<file path="src/rtl/divider_if.sv">
// Start/done handshake bundle for the sequential restoring divider.
// The requester drives start/P/B; the divider answers with Q/R/busy/done/dbz.
// Handshake: start is sampled only when the divider is idle or showing done.
// done pulses for one cycle exactly when Q/R/dbz take new values.
interface divider_if;
    logic       start;
    logic [5:0] P;
    logic [2:0] B;
    logic [5:0] Q;
    logic [2:0] R;
    logic       busy;
    logic       done;
    logic       dbz;
    logic [1:0] state;

    modport master (
        output start, P, B,
        input  Q, R, busy, done, dbz, state
    );

    modport slave (
        input  start, P, B,
        output Q, R, busy, done, dbz, state
    );
endinterface

</file>
<file path="src/rtl/divider.sv">
// Sequential restoring divider, 6-bit dividend by 3-bit divisor.
// Retires one quotient bit per clock; results held until the next completion.
module divider (
    input  logic     clk,
    input  logic     rst,
    divider_if.slave io
);
    typedef enum logic [1:0] {
        IDLE = 2'd0,
        RUN  = 2'd1,
        DONE = 2'd2
    } state_t;

    state_t     state;
    state_t     state_nxt;

    logic [5:0] dividend;
    logic [2:0] divisor;
    logic [3:0] rem;
    logic [5:0] quo;
    logic [2:0] cnt;

    logic [5:0] q_reg;
    logic [2:0] r_reg;
    logic       dbz_reg;

    logic       accept;
    logic       last_iter;
    logic [3:0] trial;
    logic       ge;
    logic [3:0] rem_nxt;
    logic [5:0] quo_nxt;

    assign accept    = io.start && (state == IDLE || state == DONE);
    assign last_iter = (state == RUN) && (cnt == 3'd5);

    // One restoring step: the partial remainder stays below 14, so 4 bits suffice.
    always_comb begin
        trial   = {rem[2:0], dividend[5]};
        ge      = (trial >= {1'b0, divisor});
        rem_nxt = ge ? (trial - {1'b0, divisor}) : trial;
        quo_nxt = {quo[4:0], ge};
    end

    always_comb begin
        state_nxt = state;
        case (state)
            IDLE:    if (io.start) state_nxt = RUN;
            RUN:     if (cnt == 3'd5) state_nxt = DONE;
            DONE:    state_nxt = io.start ? RUN : IDLE;
            default: state_nxt = IDLE;
        endcase
    end

    always_ff @(posedge clk) begin
        if (rst) begin
            state <= IDLE;
        end else begin
            state <= state_nxt;
        end
    end

    always_ff @(posedge clk) begin
        if (rst) begin
            dividend <= 6'd0;
            divisor  <= 3'd0;
            rem      <= 4'd0;
            quo      <= 6'd0;
            cnt      <= 3'd0;
        end else if (accept) begin
            dividend <= io.P;
            divisor  <= io.B;
            rem      <= 4'd0;
            quo      <= 6'd0;
            cnt      <= 3'd0;
        end else if (state == RUN) begin
            dividend <= {dividend[4:0], 1'b0};
            rem      <= rem_nxt;
            quo      <= quo_nxt;
            cnt      <= last_iter ? 3'd0 : cnt + 3'd1;
        end
    end

    // Results move only on the completion edge; a zero divisor forces the all-ones quotient.
    always_ff @(posedge clk) begin
        if (rst) begin
            q_reg   <= 6'd0;
            r_reg   <= 3'd0;
            dbz_reg <= 1'b0;
        end else if (last_iter) begin
            if (divisor == 3'd0) begin
                q_reg   <= 6'h3F;
                r_reg   <= 3'd0;
                dbz_reg <= 1'b1;
            end else begin
                q_reg   <= quo_nxt;
                r_reg   <= rem_nxt[2:0];
                dbz_reg <= 1'b0;
            end
        end
    end

    assign io.Q     = q_reg;
    assign io.R     = r_reg;
    assign io.dbz   = dbz_reg;
    assign io.busy  = (state == RUN);
    assign io.done  = (state == DONE);
    assign io.state = state;
endmodule

</file>
<file path="src/flat_wrapper.sv">
// flat-port wrapper written by rule: the top's interface ports become plain ports
module divider_flat 
  (clk, rst, io_start, io_P, io_B, io_Q, io_R, io_busy, io_done, io_dbz, io_state);
  divider_if io_i ();
  input  logic clk;
  input  logic rst;
  input wire logic [$bits(io_i.start)-1:0] io_start;
  input wire logic [$bits(io_i.P)-1:0] io_P;
  input wire logic [$bits(io_i.B)-1:0] io_B;
  output wire logic [$bits(io_i.Q)-1:0] io_Q;
  output wire logic [$bits(io_i.R)-1:0] io_R;
  output wire logic [$bits(io_i.busy)-1:0] io_busy;
  output wire logic [$bits(io_i.done)-1:0] io_done;
  output wire logic [$bits(io_i.dbz)-1:0] io_dbz;
  output wire logic [$bits(io_i.state)-1:0] io_state;
  assign io_i.start = io_start;
  assign io_i.P = io_P;
  assign io_i.B = io_B;
  assign io_Q = io_i.Q;
  assign io_R = io_i.R;
  assign io_busy = io_i.busy;
  assign io_done = io_i.done;
  assign io_dbz = io_i.dbz;
  assign io_state = io_i.state;
  divider u_core (.clk(clk), .rst(rst), .io(io_i));
endmodule
</file>
<file path="config.mk">
export PLATFORM = ihp-sg13g2
export DESIGN_NAME = divider_flat
export DESIGN_NICKNAME = d
export VERILOG_FILES = /design/src/rtl/divider_if.sv /design/src/rtl/divider.sv /design/src/flat_wrapper.sv
export SDC_FILE = /design/constraint.sdc
export NUM_CORES = 1
export LEC_CHECK = 0
export ABC_AREA = 1
export ABC_CLOCK_PERIOD_IN_PS = 2000
export BUFFER_PORTS_ARGS = -buffer_cell sg13g2_buf_2
export CAP_MARGIN = 20
export CORE_UTILIZATION = 54
export CTS_BUF_LIST = sg13g2_buf_4 sg13g2_buf_8
export CTS_CLUSTER_DIAMETER = 120
export DETAILED_ROUTE_END_ITERATION = 8
export GPL_TIMING_DRIVEN = 0
export PLACE_DENSITY = 0.79
export SETUP_SLACK_MARGIN = 0.3
export SLEW_MARGIN = 10
export SYNTH_ARGS = -nofsm -noshare
export SYNTH_HDL_FRONTEND = slang
export SYNTH_SLANG_ARGS = --single-unit
export TNS_END_PERCENT = 5
</file>
<file path="constraint.sdc">
create_clock -name clk -period 2 [get_ports clk]
set_clock_uncertainty 0.2 [all_clocks]
set_input_delay 0.1 -clock clk [delete_from_list [all_inputs] [get_ports clk]]
set_output_delay 0.1 -clock clk [all_outputs]
set_load 0.05 [all_outputs]
</file>
After elaboration in Yosys (flattened, before gate mapping)

Cells that the tools add are included.

Equal/unequal tests: 5
$add $sub $neg: 2
Reductions and logical operators: 8
Multiplexer cells: 11
Order comparisons: 1

Operators by type and width:

| kind                | number |
|---|---|
| $mux 6              | 3 |
| $mux 3              | 3 |
| $pmux 2 s3          | 1 |
| $ge 4x3->1          | 1 |
| $mux 2              | 2 |
| $add 3x1->3 const B | 1 |
| $eq 3x3->1 const B  | 1 |
| $logic_not 3->1     | 1 |
| $sub 3x3->3         | 1 |
| $eq 2x1->1 const B  | 1 |
| $eq 2x2->1 const B  | 1 |
| $logic_and 1x1->1   | 2 |
| $logic_not 2->1     | 1 |
| $mux 1              | 2 |
| $ne 2x1->1 const B  | 1 |
| $ne 2x2->1 const B  | 1 |
| $reduce_and 2->1    | 1 |
| $reduce_bool 2->1   | 1 |
| $reduce_or 2->1     | 1 |
| $logic_or 1x1->1    | 1 |

Input port bits: 12
Logic and storage cells: 36
Bits in registers: 32
Output and inout port bits: 14

Logic depth before layout (Yosys ltp)

Depth in word-level cells: 4
Depth in mapped cells: 10
Mapped depth without buffers: 10

Least setup slack after synthesis

Ideal clock, no wire load.

Path type: reg-to-reg
Start point: register u_core.state[0], in the netlist u_core.io.state[0]
End point: register u_core.r_reg[0], in the netlist u_core.io.R[0]
Buffers on the path: 0
Period minus slack after synthesis: 1.385 ns
Cell stages (with the launch flop): 7
Setup slack: 0.615 ns
Library setup time: 0.126 ns
Data arrival time: 1.059 ns
Path through: dfrbpq_1 nand4_1 nor2_2 inv_4 nor2_2 nand3_1 a21oi_1

Longest elaborated chain between the ends: 2

Ends and longest elaborated chain:

| item                   | RTL line      | text |
|---|---|---|
| from (decl)            | divider.sv:14 | `state_t state;` |
| from (signal assigned) | divider.sv:59 | `state <= state_nxt;` |
| $eq 2x1->1             | divider.sv:35 | `assign last_iter = (state == RUN) && (cnt == 3'd5);` |
| $logic_and 1x1->1      | divider.sv:35 |  |
| to (signal assigned)   | divider.sv:97 | `r_reg <= rem_nxt[2:0];` |
| to (decl)              | divider.sv:24 | `logic [2:0] r_reg;` |

Every way passes these cells.
A chain may end at the register's enable or synchronous reset.

Final worst setup path

Start point: register u_core.cnt[2]
End point: register u_core.r_reg[2], in the netlist u_core.io.R[2]

Longest elaborated chain between the ends: 2

Ends and longest elaborated chain:

| item                   | RTL line      | text |
|---|---|---|
| from (decl)            | divider.sv:21 | `logic [2:0] cnt;` |
| from (signal assigned) | divider.sv:80 | `cnt <= last_iter ? 3'd0 : cnt + 3'd1;` |
| $eq 3x3->1             | divider.sv:35 |  |
| $logic_and 1x1->1      | divider.sv:35 |  |

Every way passes these cells.

==> run metrics <==
required time of the critical path about 1.9 ns; Antenna diodes 0; die area about 11,000 um2; CP Max Fanout 8; Hold Crit Start io_start; total clock sinks 32; top cell type's share of synthesized area about three fifths; ratio of final minimum period to clock period 75.7%; Yosys warning count 1; routed vias about 1,300; Cells after Synth 169; IO Pins 26; CTS tree built; Root Driver buf_4; RSZ-0062 raised after global routing no; largest net degree at the start of global routing 9; num tapcells 0; syn_area_per_cell about 16 um2; reg-to-reg startpoint u_core.cnt[2]$_SDFFE_PP0P_; Reg-to-Reg End u_core.io.R[2]$_SDFFE_PP0P_; row count 18; dpl hpwl around 3800 um; LEAKAGE 98.5 nW; DRT antenna net count 0; Max Freq about 660 MHz; Die Width between 100 and 150 um; FF-to-FF path depth 8; clock latency on the worst-skew pair approximately 0.21 ns; VDD IR max 13,900 uV; total negative slack 0 ns; post-synth top area cell dfrbpq_1; CP max-delay cell dfrbpq_1; Seq pwr share between 60 and 70%; multi-input gate area in the final layout 914 um2; Final Hold Fails 0; Internal Power 1.11 mW; PwrDens around 380 nW/um2; CTS buffer count 9; Worst Hold End u_core.dividend[3]$_SDFFE_PP0P_; CP peak stage delay 0.21 ns; CTS clock-pin slew for the worst setup and hold paths 0.04 ns; Hold Path Class input pin to register; register area approximately 1600 um2; sw frac approximately 17%; DRT iter0 DRCs roughly 80; Die Ht 106 um; Clock power frac 22.5%; total global-route track usage between 6 and 7%; post-route cell area about 3500 um2; Yosys reg bits 32; register area share after synthesis roughly three fifths; Crit path buffers/inverters 3; remaining global-route overflow 0; worst reg-to-reg setup slack 0.49 ns; P&R area growth vs syn 31.1%; hold path depth 5; Total Wirelength ~5000 um; Worst Path Arrival 1.40 ns; Routed wire per std cell just under 20 um; IO buf count 25; pins over their fanout limit 0; first-pass GRT wire length ~8000 um; ranking of synthesized cells by area dfrbpq_1, o21ai_1, a21oi_1; synthesized cell area about 2700 um2; max-slew violations 0; commonest non-fill, non-tap cells in the layout dfrbpq_1, tiehi, inv_1, buf_2, o21ai_1; Max H-tree Level 3; post-CTS setup buffers 0; Net Switching approximately 0.23 mW; Placement Cell Area around 3200 um2; placeable core region ~4800 um2; max_cap viols 0; Post-layout nets approximately 270; Largest delay share family, worst path simple AND/OR/NAND/NOR gates; run status finished, final reports clean; count of cell types in the netlist 19; Starting Density 56.6%; Worst slew margin ~88%; CP Capture Type register; Comb pwr share approximately a tenth; Longest Clk Path Bufs 2; crit-path cells nand4_1, nor2_2, buf_2, inv_4, nor2_2, buf_1, nand3_1, a21oi_1; initial antenna violation count 0; cell mode on critical path nor2_2; Slew @ Worst Pin roughly 0.3 ns; Min Hold Slack between 0.05 and 0.06 ns; Final setup viols 0; WS Path Type register to register; CP Launch Type register; fillers roughly 210; pre-CTS setup slack roughly 0.42 ns; Final Worst Setup Slack 0.487 ns; Routability Congestion ~0.49; Tmin final about 1.5 ns; layout cell share with drive strength beyond 1 about 16%; Vias/cell about 5.3; drt drc 0; drt first pass iters 4; vias in the first global route 1,366
how the worst max path moves through the flow:
stage / startpoint / endpoint / slack, ns / cells past startpoint
after floorplan: u_core.io.state[0]$_SDFFE_PP0P_ / u_core.io.R[0]$_SDFFE_PP0P_ / 0.62 / 6
after global placement: u_core.io.state[0]$_SDFFE_PP0P_ / u_core.io.R[2]$_SDFFE_PP0P_ / 0.60 / 6
after detailed placement: u_core.cnt[2]$_SDFFE_PP0P_ / u_core.io.R[2]$_SDFFE_PP0P_ / 0.42 / 8
after CTS: u_core.cnt[2]$_SDFFE_PP0P_ / u_core.io.R[2]$_SDFFE_PP0P_ / 0.41 / 8
after global routing: u_core.cnt[2]$_SDFFE_PP0P_ / u_core.io.R[2]$_SDFFE_PP0P_ / 0.38 / 8
final: u_core.cnt[2]$_SDFFE_PP0P_ / u_core.io.R[2]$_SDFFE_PP0P_ / 0.49 / 8
cell type report:
type                    instances  share of cell area (%)
tie cells                      32                    6.57
flip-flops and latches         32                    44.3
plain buffers                   4                   0.821
clock buffers                   9                    3.69
inverters                      31                    5.08
repair buffers                 45                    13.6
multi-input cells             101                    25.9
power groups by stage:
stage               clock [mW]  sequential, mW  combinational (mW)
global placement             0           0.919              0.0983
finish                   0.301           0.911               0.128
floorplan                    0           0.919              0.0727
detailed placement           0           0.919               0.108
CTS                      0.311           0.910               0.125
global route             0.336           0.912               0.143
cell families (layout without fill, tap and decap cells):
kind of cell	count (synthesis)	count (layout)	synth area share [%]
compound gates	54	54	19.4
flops	32	32	58.1
xor+xnor	3	3	1.61
other cells	1	32	0.269
buf+inv	35	89	7.73
simple gates	44	44	12.9
metrics by stage:
step           power [mW]  util (%)  instances
3_5_place_dp         1.03      67.3        233
5_1_grt              1.39      74.2        254
6_report             1.34      74.2        254
2_1_floorplan       0.992         -        200
4_1_cts              1.35      74.1        254
3_3_place_gp         1.02      66.1        225
worst register-to-register path, delay by kind of cell (launching register included):
family          cells  stage delay [ns]
compound gates      1             0.08
buf+inv             3             0.41
flops               1             0.21
simple gates        4             0.49
metal layers:
metal / vias up / GRT usage, % / wire length, um / share of wire, %
Metal1: 722 / - / - / -
Metal2: 586 / 19.1 / 2780 / 56
Metal3: 38 / 9.90 / 2000 / 40
Metal4: 0 / 0.221 / 217 / 4.3
Metal5: - / 0 / 0 / 0
timing repair:
item,4_1_cts,5_1_grt
resized for setup,0,1
setup endpoints to repair,0,1
endpoints found under the hold margin,15,0
hold buffers,12,0
cells in the mapped netlist (all sizes together):
cell type and n:
a21o 1, a21oi 23, a221oi 4, a22oi 1, buf 4, dfrbpq 32
inv 31, nand2 18, nand3 3, nand4 1, nor2 17, nor2b 1
nor3 4, o21ai 25, tiehi 1, xnor2 3
Note: power is estimated with default switching activity, not from simulation.
